$ cat config.mk
export PLATFORM = ihp-sg13g2
export DESIGN_NAME = fetch_queue_flat
export DESIGN_NICKNAME = d
export VERILOG_FILES = /design/src/rtl/fetch_queue_pkg.sv /design/src/rtl/fetch_queue_if.sv /design/src/rtl/fetch_queue_fq_ptr.sv /design/src/rtl/fetch_queue.sv /design/src/flat_wrapper.sv
export SDC_FILE = /design/constraint.sdc
export NUM_CORES = 1
export LEC_CHECK = 0
export ABC_AREA = 1
export BUFFER_PORTS_ARGS = -buffer_cell sg13g2_buf_1
export CAP_MARGIN = 20
export CORE_MARGIN = 35
export CORE_UTILIZATION = 43
export CTS_CLUSTER_DIAMETER = 50
export DETAILED_ROUTE_END_ITERATION = 6
export GPL_ROUTABILITY_DRIVEN = 0
export PLACE_DENSITY = 0.73
export SETUP_SLACK_MARGIN = 0.2
export SLEW_MARGIN = 20
export SYNTH_ARGS = -nofsm -noshare
export SYNTH_HDL_FRONTEND = slang
export SYNTH_HIERARCHICAL = 1
export SYNTH_SLANG_ARGS = --single-unit
$ cat constraint.sdc
create_clock -name clk -period 2 [get_ports clk]
set_input_delay 0.2 -clock clk [delete_from_list [all_inputs] [get_ports clk]]
set_output_delay 0.2 -clock clk [all_outputs]
set_load 0.03 [all_outputs]
$ cat src/rtl/fetch_queue_pkg.sv
// Shared types and constants for the decode-side fetch queue.
//   if_stage_out_t : one fetched beat {inst, pc, pc4} as produced by IF
//   fq_status_t    : occupancy summary {count, full, empty}
//   NOP_INST       : addi x0,x0,0 presented to ID when nothing is valid
package fetch_queue_pkg;

    localparam int FQ_DEPTH = 4;
    localparam int FQ_PTR_W = $clog2(FQ_DEPTH);
    localparam int FQ_CNT_W = FQ_PTR_W + 1;

    localparam logic [31:0] NOP_INST = 32'h0000_0013;

    typedef struct packed {
        logic [31:0] inst;
        logic [31:0] pc;
        logic [31:0] pc4;
    } if_stage_out_t;

    typedef struct packed {
        logic [FQ_CNT_W-1:0] count;
        logic                full;
        logic                empty;
    } fq_status_t;

endpackage

$ cat src/rtl/fetch_queue_if.sv
// Handshake bundle between IF, the fetch queue and ID.
//   master : the IF/ID side (drives fetched beats, flush and ID ready)
//   slave  : the fetch queue (drives the head entry, stall and occupancy)
interface fetch_queue_if
    import fetch_queue_pkg::*;
#(
    parameter int DEPTH = FQ_DEPTH
) ();

    localparam int CNT_W = $clog2(DEPTH) + 1;

    if_stage_out_t    if_out_i;
    logic             if_valid_i;
    logic             flush_i;
    logic             stall_o;
    logic [31:0]      id_inst_o;
    logic [31:0]      id_pc_o;
    logic [31:0]      id_pc4_o;
    logic             id_valid_o;
    logic             id_ready_i;
    logic [CNT_W-1:0] count_o;

    modport master (
        output if_out_i, if_valid_i, flush_i, id_ready_i,
        input  stall_o, id_inst_o, id_pc_o, id_pc4_o, id_valid_o, count_o
    );

    modport slave (
        input  if_out_i, if_valid_i, flush_i, id_ready_i,
        output stall_o, id_inst_o, id_pc_o, id_pc4_o, id_valid_o, count_o
    );

endinterface

$ cat src/rtl/fetch_queue_fq_ptr.sv
// Wrap-around FIFO pointer.
//   clk, rst : clock, synchronous active-high reset (pointer to 0)
//   clr      : return pointer to 0 (flush)
//   inc      : advance by one; wraps naturally because depth is a power of 2
//   ptr_o    : current pointer value
module fq_ptr #(
    parameter int W = 2
) (
    input  logic         clk,
    input  logic         rst,
    input  logic         clr,
    input  logic         inc,
    output logic [W-1:0] ptr_o
);

    logic [W-1:0] ptr_q;
    logic [W-1:0] ptr_d;

    always_comb begin
        ptr_d = ptr_q;
        if (clr) begin
            ptr_d = '0;
        end else if (inc) begin
            ptr_d = ptr_q + W'(1);
        end
    end

    always_ff @(posedge clk) begin
        if (rst) begin
            ptr_q <= '0;
        end else begin
            ptr_q <= ptr_d;
        end
    end

    assign ptr_o = ptr_q;

endmodule

$ cat src/rtl/fetch_queue.sv
// Fetch queue between IF and ID: small first-word-fall-through FIFO of fetched
// beats. Stalls IF while full and drops all (wrong-path) entries on flush.
//   clk, rst : core clock, synchronous active-high reset
//   bus      : fetch_queue_if.slave -- IF beat in, flush, ID handshake out,
//              stall_o to IF, count_o occupancy
module fetch_queue
    import fetch_queue_pkg::*;
#(
    parameter int DEPTH = FQ_DEPTH
) (
    input  logic          clk,
    input  logic          rst,
    fetch_queue_if.slave  bus
);

    localparam int PTR_W = $clog2(DEPTH);
    localparam int CNT_W = PTR_W + 1;

    // The status struct is sized from the package depth, so the two must agree.
    generate
        if (DEPTH != FQ_DEPTH || DEPTH < 2 || (DEPTH & (DEPTH - 1)) != 0) begin : g_bad_depth
            $error("fetch_queue: DEPTH must be a power of 2, >= 2, and equal FQ_DEPTH");
        end
    endgenerate

    if_stage_out_t    mem_q [DEPTH];
    logic [CNT_W-1:0] count_q;
    logic [CNT_W-1:0] count_d;
    logic [PTR_W-1:0] wr_ptr;
    logic [PTR_W-1:0] rd_ptr;
    fq_status_t       st;
    logic             push;
    logic             pop;
    logic             head_valid;
    if_stage_out_t    head;

    always_comb begin
        st       = '0;
        st.count = count_q;
        st.full  = (count_q == CNT_W'(DEPTH));
        st.empty = (count_q == '0);
    end

    // Flush hides the head in the same cycle so ID never consumes a wrong-path entry.
    assign head_valid = ~st.empty & ~bus.flush_i;
    assign push       = bus.if_valid_i & ~st.full & ~bus.flush_i;
    assign pop        = head_valid & bus.id_ready_i;

    always_comb begin
        count_d = count_q;
        if (bus.flush_i) begin
            count_d = '0;
        end else if (push && !pop) begin
            count_d = count_q + CNT_W'(1);
        end else if (pop && !push) begin
            count_d = count_q - CNT_W'(1);
        end
    end

    always_ff @(posedge clk) begin
        if (rst) begin
            count_q <= '0;
        end else begin
            count_q <= count_d;
        end
    end

    // Storage holds data only; validity lives entirely in count/pointers.
    always_ff @(posedge clk) begin
        if (push) begin
            mem_q[wr_ptr] <= bus.if_out_i;
        end
    end

    fq_ptr #(.W(PTR_W)) u_wr_ptr (
        .clk   (clk),
        .rst   (rst),
        .clr   (bus.flush_i),
        .inc   (push),
        .ptr_o (wr_ptr)
    );

    fq_ptr #(.W(PTR_W)) u_rd_ptr (
        .clk   (clk),
        .rst   (rst),
        .clr   (bus.flush_i),
        .inc   (pop),
        .ptr_o (rd_ptr)
    );

    assign head = mem_q[rd_ptr];

    assign bus.id_valid_o = head_valid;
    assign bus.id_inst_o  = head_valid ? head.inst : NOP_INST;
    assign bus.id_pc_o    = head_valid ? head.pc   : 32'h0;
    assign bus.id_pc4_o   = head_valid ? head.pc4  : 32'h0;
    assign bus.stall_o    = st.full;
    assign bus.count_o    = st.count;

endmodule
$ cat src/flat_wrapper.sv
// flat-port wrapper written by rule: the top's interface ports become plain ports
module fetch_queue_flat import fetch_queue_pkg::*;
#(
    parameter int DEPTH = FQ_DEPTH
)
  (clk, rst, bus_if_out_i, bus_if_valid_i, bus_flush_i, bus_id_ready_i, bus_stall_o, bus_id_inst_o, bus_id_pc_o, bus_id_pc4_o, bus_id_valid_o, bus_count_o);
  fetch_queue_if #(.DEPTH(DEPTH)) bus_i ();
  input  logic clk;
  input  logic rst;
  input wire logic [$bits(bus_i.if_out_i)-1:0] bus_if_out_i;
  input wire logic [$bits(bus_i.if_valid_i)-1:0] bus_if_valid_i;
  input wire logic [$bits(bus_i.flush_i)-1:0] bus_flush_i;
  input wire logic [$bits(bus_i.id_ready_i)-1:0] bus_id_ready_i;
  output wire logic [$bits(bus_i.stall_o)-1:0] bus_stall_o;
  output wire logic [$bits(bus_i.id_inst_o)-1:0] bus_id_inst_o;
  output wire logic [$bits(bus_i.id_pc_o)-1:0] bus_id_pc_o;
  output wire logic [$bits(bus_i.id_pc4_o)-1:0] bus_id_pc4_o;
  output wire logic [$bits(bus_i.id_valid_o)-1:0] bus_id_valid_o;
  output wire logic [$bits(bus_i.count_o)-1:0] bus_count_o;
  assign bus_i.if_out_i = bus_if_out_i;
  assign bus_i.if_valid_i = bus_if_valid_i;
  assign bus_i.flush_i = bus_flush_i;
  assign bus_i.id_ready_i = bus_id_ready_i;
  assign bus_stall_o = bus_i.stall_o;
  assign bus_id_inst_o = bus_i.id_inst_o;
  assign bus_id_pc_o = bus_i.id_pc_o;
  assign bus_id_pc4_o = bus_i.id_pc4_o;
  assign bus_id_valid_o = bus_i.id_valid_o;
  assign bus_count_o = bus_i.count_o;
  fetch_queue #(.DEPTH(DEPTH)) u_core (.clk(clk), .rst(rst), .bus(bus_i));
endmodule
==> results of run 1 <==
## per-layer routing
| layer | up-vias | global-route usage, % | part of all wire (%) |
|---|---|---|---|
| Metal3 | 302 | 13.6 | 50 |
| Metal1 | 8582 | - | - |
| Metal4 | 3 | 0.0327 | 2.1 |
| Metal2 | 7323 | 16.8 | 48 |
| Metal5 | - | 0 | 0.028 |
## kinds of logic after synthesis
logic type | Yosys count | synth area share (%)
other | 3 | 0.0607
AND/OR/NAND/NOR | 705 | 16.3
buffers and inverters | 367 | 12.9
XOR/XNOR | 1 | 0.0405
flip-flops | 391 | 53.4
AO/OA/AOI/OAI | 685 | 17.3
## how the worst max path moves through the flow
stage,endpoint,slack (ns),cells past startpoint
6_report,bus_id_pc4_o[14],0.33,9
5_1_grt,bus_id_pc_o[21],0.18,8
4_1_cts,bus_id_pc4_o[24],0.20,8
3_5_place_dp,bus_id_inst_o[4],0.28,8
3_3_place_gp,bus_id_pc_o[11],0.26,8
2_1_floorplan,bus_id_inst_o[10],0.69,8
## worst max-delay path, stage by stage (launching register included)
cell      delay (ns)
dfrbpq_2        0.23
inv_2           0.06
buf_8           0.09
buf_4           0.08
buf_2           0.12
buf_2           0.13
a21oi_1         0.08
o21ai_1         0.07
a21oi_1         0.08
buf_1           0.21
## flip-flops by register name (all words and copies together), names as in the netlist
signal,cells
u_core/mem_q,384
u_core/u_rd_ptr/ptr_o,2
u_core/u_wr_ptr/ptr_o,2
u_core/bus.count_o,3
## where the power goes
| part | total [mW] | internal, mW | switching (mW) |
|---|---|---|---|
| combinational | 1.44 | 0.629 | 0.816 |
| sequential | 11.9 | 11.6 | 0.284 |
| clock | 11.3 | 8.15 | 3.10 |
## cell type report
type | instances | area [sq um]
tie | 391 | 2840
fill | 4429 | 37200
sequential | 391 | 19200
clock inverter | 27 | 205
clock buffer | 117 | 5070
timing repair buffer | 482 | 4030
multi-input combinational | 1391 | 12200
inverter | 203 | 1120
## placed cells by master, fill, tap and decap left out, drive strengths merged
cell type  count
dfrbpq       391
a21oi        195
xnor2          1
nand2        403
tiehi        391
nand2b       188
nor2           6
nor2b          8
o21ai        487
buf          599
a21o           3
nand3        100
inv          230
## timing repair
action / CTS / global route
hold endpoints to repair: 0 / 0
gates resized for setup: 60 / 62
endpoints found under the setup margin: 97 / 159
setup buffers: 2 / 4
pin swaps: 1 / 0
==> results.cfg, run 1 <==
[drt]
wl_metal3_mm = 37.9
wl_per_cell_um = 25.3
vias = 16200
viasPerCell = 5.40
drc = 0
wl_metal4_mm = 1.59
drt_first_pass_iters = 4
drtAntennaViolNets = 0
totalWireLength_mm = 76.1
metal2_length_mm = 36.6
drt_first_iter_violations = 819

[floorplan]
rows = 75
tap_cells = 0
die_y_um = 359
fp.coreArea_sq_um = 81800
ios = 202
die_w_um = 359
initial_core_util_pct = 43.9
dieArea_sq_um = 129000

[clocking]
clkTransAtPathRegs_ns = 0.02
cts.sinks = 391
cts_tree = done
clock_latency_ns = 0.32
clockBufferDepth = 3
root_buffer = buf_16
cts_hold_buf = 0
htree_levels = 4
cts_buffers = 86

[yosys]
synth.area.top_cells = dfrbpq_1 53%, o21ai_1 12%, nand2_1 7.3%, buf_16 5.3%, a21oi_1 4.9%
netlist.area_leader.share_pct = 53.4
synth_top_cell_by_area = dfrbpq_1
synth_cell_type_count = 22
ys_warn_count = 6
synth_commonest_cells = 487 x o21ai_1, 391 x dfrbpq_1, 363 x nand2_1
ys_ff_latch = 391
syn_avg_cell_area_sq_um = 16.7
synth_ff_type = dfrbpq_1
yosysSeqAreaShare_pct = 53.4
synthesis.area_sq_um = 35900
netlist_instances = 2152
synth_most_common_cell = o21ai_1

[job]
cap_violations = 0

[timing]
finalHoldViolCount = 0
setup_ws_ns = 0.326
rsz0062_at_grt = true
drv_slew = 0
holdWs_ns = 0.115
tightest_slew_ns = 0.254
fin_setup_tns_ns = 0
fin_crit_sh_pct = 83.7
finClkSkew_ns = 0.00629
max_slew_margin_pct = 89.9
fmax_mhz = 597
setup_violations = 0
drv_fanout = 1
min_period_ns = 1.67

[setup_path]
cp_max_fo = 8
arrival_ns = 1.47
critical_path.startpoint = u_core/u_rd_ptr/ptr_o[0]
r2r_start = u_core/bus.count_o[0]
start_kind = flip-flop
ff2ff_setup_slack_ns = 0.35
worst-r2r-cell-count = 12
path_class = flip-flop to output port
crit_required_ns = 1.80
endpoint_kind = output port
rr_endpoint = u_core/mem_q[0][26]

[hold_path]
min_from = bus_if_out_i[75]
whs_path_depth = 3
hp-class = input port to flip-flop
min_to = u_core/mem_q[1][75]

[outcome]
violations = max-fanout violations
status = complete, but fails checks

[grt]
grt_pass1_wl_mm = 115
antenna_found_initial = 0
grt_max_degree = 17
overflow = 0
grt_pass1_vias = 16600
track_usage_pct = 7.55

[cells_and_area]
finalNetCount = 3047
postLayoutCoreUtil_pct = 54.5
final_cells = 3002
antenna_cells = 0
drive_gt1_share_pct = 11.3
area_growth_pct = 24.3
design_area_sq_um = 44600

[place]
numPortBuffers = 201
post-place-ws_ns = 0.284
place_area_sq_um = 38900
place_inst = 2852
dp_hpwl_mm = 58.5

[power]
peakVddDrop_uv = 9820
p_per_area_nw_per_um2 = 552
power_mw = 24.6
leakage_nw = 2630
(Power assumes the default switching activity.)
==> inputs of run 2 (changes only) <==
--- a/config.mk
+++ b/config.mk
@@ -13,7 +13,7 @@
 export CTS_CLUSTER_DIAMETER = 50
 export DETAILED_ROUTE_END_ITERATION = 6
 export GPL_ROUTABILITY_DRIVEN = 0
-export PLACE_DENSITY = 0.73
+export PLACE_DENSITY = 0.75
 export SETUP_SLACK_MARGIN = 0.2
 export SLEW_MARGIN = 20
 export SYNTH_ARGS = -nofsm -noshare
==> constraint.sdc (replaced) <==
create_clock -name clk -period 1.4 [get_ports clk]
set_input_delay 0.14 -clock clk [delete_from_list [all_inputs] [get_ports clk]]
set_output_delay 0.14 -clock clk [all_outputs]
set_load 0.03 [all_outputs]
==> run 2 against run 1 <==
Net effect: the flow finishes with violations (max-fanout violations, negative setup slack); combinational power increased by 130%; die area unchanged; via count up 24%; first-iteration DRC count rose by 150%; sequential share of layout area shrank 10 points; worst hold slack worse by 0.069 ns; critical path type is now flip-flop to flip-flop.
==> results.cfg, run 2 (same netlist as run 1, synthesis figures left out) <==
[outcome]
status = complete, but fails checks
violations = max-fanout violations, negative setup slack

[setup_path]
start_kind = flip-flop
endpoint_kind = flip-flop
critical_path.startpoint = u_core/bus.count_o[0]
worst-r2r-cell-count = 13
rr_endpoint = u_core/mem_q[3][94]
cp-endpoint = u_core/mem_q[3][94]
r2r_start = u_core/bus.count_o[0]
crit_required_ns = 1.58
ff2ff_setup_slack_ns = -0.11
cp_max_fo = 7
path_class = flip-flop to flip-flop
arrival_ns = 1.69

[drt]
totalWireLength_mm = 116
viasPerCell = 6.39
drt_first_pass_iters = 5
drc = 0
vias = 20100
wl_per_cell_um = 36.6
drtAntennaViolNets = 0
drt_first_iter_violations = 2026

[cells_and_area]
postLayoutCoreUtil_pct = 71.7
largest_reg_flops = 384
layout_common_cells = 487 x o21ai_1, 391 x tiehi, 386 x dfrbpq_1
design_area_sq_um = 58600
layout_commonest_cell = o21ai_1
area_growth_pct = 63.4
finalNetCount = 3198
antenna_cells = 0
regMostFlops = u_core/mem_q
drive_gt1_share_pct = 33.7

[timing]
drv_slew = 0
drv_fanout = 1
setup_violations = 284
setup_ws_ns = -0.114
min_period_ns = 1.51
finClkSkew_ns = 0.0119
rsz0062_at_grt = true
tightest_slew_ns = 0.231
finalHoldViolCount = 0
max_slew_margin_pct = 90.8
fmax_mhz = 660
fin_crit_sh_pct = 108

[grt]
grt_pass1_wl_mm = 143
track_usage_pct = 9.51
grt_pass1_vias = 18400
antenna_found_initial = 0
grt_max_degree = 17
overflow = 0

[place]
numPortBuffers = 201
dp_hpwl_mm = 60.0
place_area_sq_um = 40600

[clocking]
clock_latency_ns = 0.33
clockBufferDepth = 3
cts_tree = done
root_buffer = buf_16
cts_buffers = 83
clkTransAtPathRegs_ns = 0.03
htree_levels = 4
cts.sinks = 391

[power]
leakage_nw = 2250
p_per_area_nw_per_um2 = 626
peakVddDrop_uv = 17900
power_mw = 36.7

[floorplan]
rows = 75
initial_core_util_pct = 43.9
die_w_um = 359
fp.coreArea_sq_um = 81800
tap_cells = 0
dieArea_sq_um = 129000
ios = 202
die_y_um = 359

[job]
cap_violations = 0

[hold_path]
hp-class = input port to flip-flop
run 2: through the flow:
| step | TNS, ns | setup slack [ns] | hold slack (ns) | instances |
|---|---|---|---|---|
| after floorplan | 0 | 0.154 | 0.253 | 2540 |
| after global placement | 0 | 0.0173 | 0.274 | 2881 |
| after detailed placement | 0 | 0.0117 | 0.278 | 2882 |
| after CTS | -2.64 | -0.0754 | 0.00385 | 3094 |
| after global routing | -41.61 | -0.214 | -0.00893 | 3153 |
| final | -10.81 | -0.114 | 0.0459 | 3153 |
run 2: worst min-delay path by stage:
stage / from / slack [ns] / endpoint / cells after the start
CTS: bus_if_out_i[1] / 0.004 / u_core/mem_q[2][1] / 3
finish: bus_if_out_i[88] / 0.05 / u_core/mem_q[1][88] / 3
detailed placement: u_core/mem_q[0][93] / 0.28 / u_core/mem_q[0][93] / 2
global route: bus_if_out_i[1] / -0.009 / u_core/mem_q[2][1] / 3
floorplan: bus_flush_i / 0.25 / u_core/u_rd_ptr/ptr_o[0] / 3
global placement: u_core/mem_q[1][46] / 0.27 / u_core/mem_q[1][46] / 2
run 2: timing repair:
| action | in CTS | in global routing |
|---|---|---|
| pin swaps | 139 | 112 |
| endpoints found under the hold margin | 2 | 0 |
| setup buffers | 69 | 59 |
| resized for setup | 969 | 329 |
| hold buffers | 2 | 0 |
| setup endpoints to repair | 454 | 485 |
run 2: area by class of cell:
class | instances | area, sq um
inverters | 203 | 1140
repair buffers | 636 | 16500
tie cells | 391 | 2840
fillers | 2807 | 23200
multi-input cells | 1391 | 13800
clock buffers | 117 | 5000
flip-flops and latches | 391 | 19200
clock inverters | 24 | 172
run 2: where the power goes:
group	internal, mW	total, mW	switching, mW
Clock	11.5	16.2	4.77
Combinational	1.58	3.25	1.67
Sequential	16.6	17.2	0.573
run 2: metal layers:
metal	up-vias	GRT usage [%]	wire length (um)
Metal2	9734	23.8	59000
Metal4	39	0.170	10100
Metal5	-	0	248
Metal1	8970	-	-
Metal3	1400	15.0	46200
run 2: critical path: stages, from the launching register on:
cell and delay (ns):
dfrbpq_2 0.19, nor2_2 0.04, buf_1 0.06, buf_2 0.08
nand2_2 0.04, nand3_1 0.10, buf_4 0.12, nor2_2 0.08
nand2_2 0.13, buf_8 0.15, buf_16 0.09, buf_16 0.07
buf_16 0.07, o21ai_1 0.12
==> inputs of run 3 (changes only) <==
--- a/config.mk
+++ b/config.mk
@@ -13,7 +13,7 @@
 export CTS_CLUSTER_DIAMETER = 50
 export DETAILED_ROUTE_END_ITERATION = 6
 export GPL_ROUTABILITY_DRIVEN = 0
-export PLACE_DENSITY = 0.75
+export PLACE_DENSITY = 0.73
 export SETUP_SLACK_MARGIN = 0.2
 export SLEW_MARGIN = 20
 export SYNTH_ARGS = -nofsm -noshare
==> constraint.sdc (replaced) <==
create_clock -name clk -period 1.9 [get_ports clk]
set_input_delay 0.19 -clock clk [delete_from_list [all_inputs] [get_ports clk]]
set_output_delay 0.19 -clock clk [all_outputs]
set_load 0.03 [all_outputs]
==> run 3 against run 2 <==
Net effect: the run ends with max-fanout violations unresolved; clock power is 29% lower; fmax is 5.2% lower; non-clock buffer count is 154 lower; cell count is 4.9% lower; first-iteration DRC count is 65% lower; combinational power is 52% lower; die area stayed put; count of clock-buffer cells in the layout is 5 lower; global-route usage is 2.0 points lower; largest cell class unchanged; largest power group unchanged; highest routed layer is now Metal4.
==> results.cfg, run 3 (same netlist as run 1, synthesis figures left out) <==
[grt]
track_usage_pct = 7.50
antenna_found_initial = 0
grt_pass1_vias = 16600
grt_pass1_wl_mm = 114
grt_max_degree = 17
overflow = 0

[floorplan]
ios = 202
initial_core_util_pct = 43.9
die_w_um = 359
rows = 75
fp.coreArea_sq_um = 81800
dieArea_sq_um = 129000
tap_cells = 0
die_y_um = 359

[cells_and_area]
drive_gt1_share_pct = 13.3
antenna_cells = 0
regMostFlops = u_core/mem_q
ff_latch_area_sq_um = 19200
finalNetCount = 3045
largest_reg_flops = 384
layout_commonest_cell = o21ai_1
multiInputGateArea_sq_um = 12200
layout_common_cells = 487 x o21ai_1, 391 x tiehi, 387 x dfrbpq_1
fillCellCount = 4436
area_growth_pct = 24.8
postLayoutCoreUtil_pct = 54.8
final_cells = 3000

[drt]
vias = 16100
viasPerCell = 5.37
wl_per_cell_um = 25.4
drt_first_pass_iters = 4
drc = 0
totalWireLength_mm = 76.1
drtAntennaViolNets = 0
drt_first_iter_violations = 711

[job]
cap_violations = 0

[timing]
max_slew_margin_pct = 89.8
min_period_ns = 1.60
fin_crit_sh_pct = 84.1
fmax_mhz = 626
rsz0062_at_grt = true
drv_slew = 0
finalHoldViolCount = 0
tightest_slew_ns = 0.256
setup_violations = 0
finClkSkew_ns = 0.0107
drv_fanout = 1
fin_setup_tns_ns = 0

[clocking]
cts_buffers = 84
clock_latency_ns = 0.32
root_buffer = buf_16
htree_levels = 4
clockBufferDepth = 3
clkTransAtPathRegs_ns = 0.02
cts_tree = done
cts.sinks = 391

[setup_path]
crit_required_ns = 2.08
start_kind = flip-flop
cp_max_fo = 8
path_class = flip-flop to flip-flop
arrival_ns = 1.78
endpoint_kind = flip-flop

[place]
dp_hpwl_mm = 58.8
numPortBuffers = 201
place_inst = 2850

[hold_path]
hp-class = input port to flip-flop

[power]
peakVddDrop_uv = 10200
p_per_area_nw_per_um2 = 572
leakage_nw = 2630

[outcome]
status = complete, but fails checks
violations = max-fanout violations
==> run 3: changes by cell type in the layout (fill, tap and decap cells not counted), moves of 2 or more <==
cell           change
inv_4              +6
nand2_2          -242
a21oi_2          -132
nand2_1          +242
a21oi_1          +132
buf_1            +137
buf_4             +16
buf_2             +77
buf_8            -155
buf_16           -232
dlygate4sd3_1      -2
==> run 3: path summary, 6_finish.rpt <==
check / startpoint / to / slack, ns / cells after the start
hold / removal: bus_if_out_i[47] / u_core/mem_q[0][47] / 0.11 / 3
hold reg to reg: u_core/mem_q[0][82] / u_core/mem_q[0][82] / 0.28 / 2
setup / recovery: u_core/bus.count_o[0] / u_core/mem_q[1][52] / 0.30 / 12
setup reg to reg: u_core/bus.count_o[0] / u_core/mem_q[1][52] / 0.30 / 12
==> run 3: critical path, stage by stage, from the launching register on <==
cell	delay [ns]
dfrbpq_2	0.20
nor2_2	0.11
buf_1	0.10
nand2_2	0.07
nand3_1	0.06
buf_4	0.12
nor2_2	0.05
nand2_2	0.07
buf_4	0.14
buf_2	0.14
buf_1	0.19
nand2_1	0.12
o21ai_1	0.07
==> run 3: through the flow <==
stage	setup slack (ns)	hold WS, ns	power, mW	cell area (sq um)
5_1_grt	0.142	0.0708	26.3	44800
4_1_cts	0.204	0.0484	25.6	44300
2_1_floorplan	0.600	0.264	13.7	38700
3_5_place_dp	0.174	0.279	14.1	38900
6_report	0.302	0.105	25.6	44800
3_3_place_gp	0.250	0.276	14.0	38900
==> run 3: what timing repair did <==
item / in CTS / in global routing
setup buffers: 4 / 4
setup endpoints to repair: 103 / 102
pin swaps: 1 / 8
gates resized for setup: 95 / 122
hold buffers: 0 / 0
==> run 3: per-layer routing <==
layer	routed length (um)	vias up	track usage, %
Metal1	-	8597	-
Metal2	36600	7242	16.4
Metal4	1330	0	0
Metal5	0	-	0
Metal3	38200	265	13.8
==> run 3: final cells by class <==
cell class,instances,area share (%)
Clock buffer,112,10.9
Clock inverter,30,0.531
Inverter,203,2.52
Multi-Input combinational cell,1391,27.3
Sequential cell,391,42.8
Tie cell,391,6.34
Timing Repair Buffer,482,9.68
==> run 3: power breakdown <==
part	internal, mW	switching (mW)	total (mW)
clock network	8.25	3.23	11.5
registers	12.3	0.294	12.6
logic	0.683	0.877	1.56
total	21.2	4.40	25.6
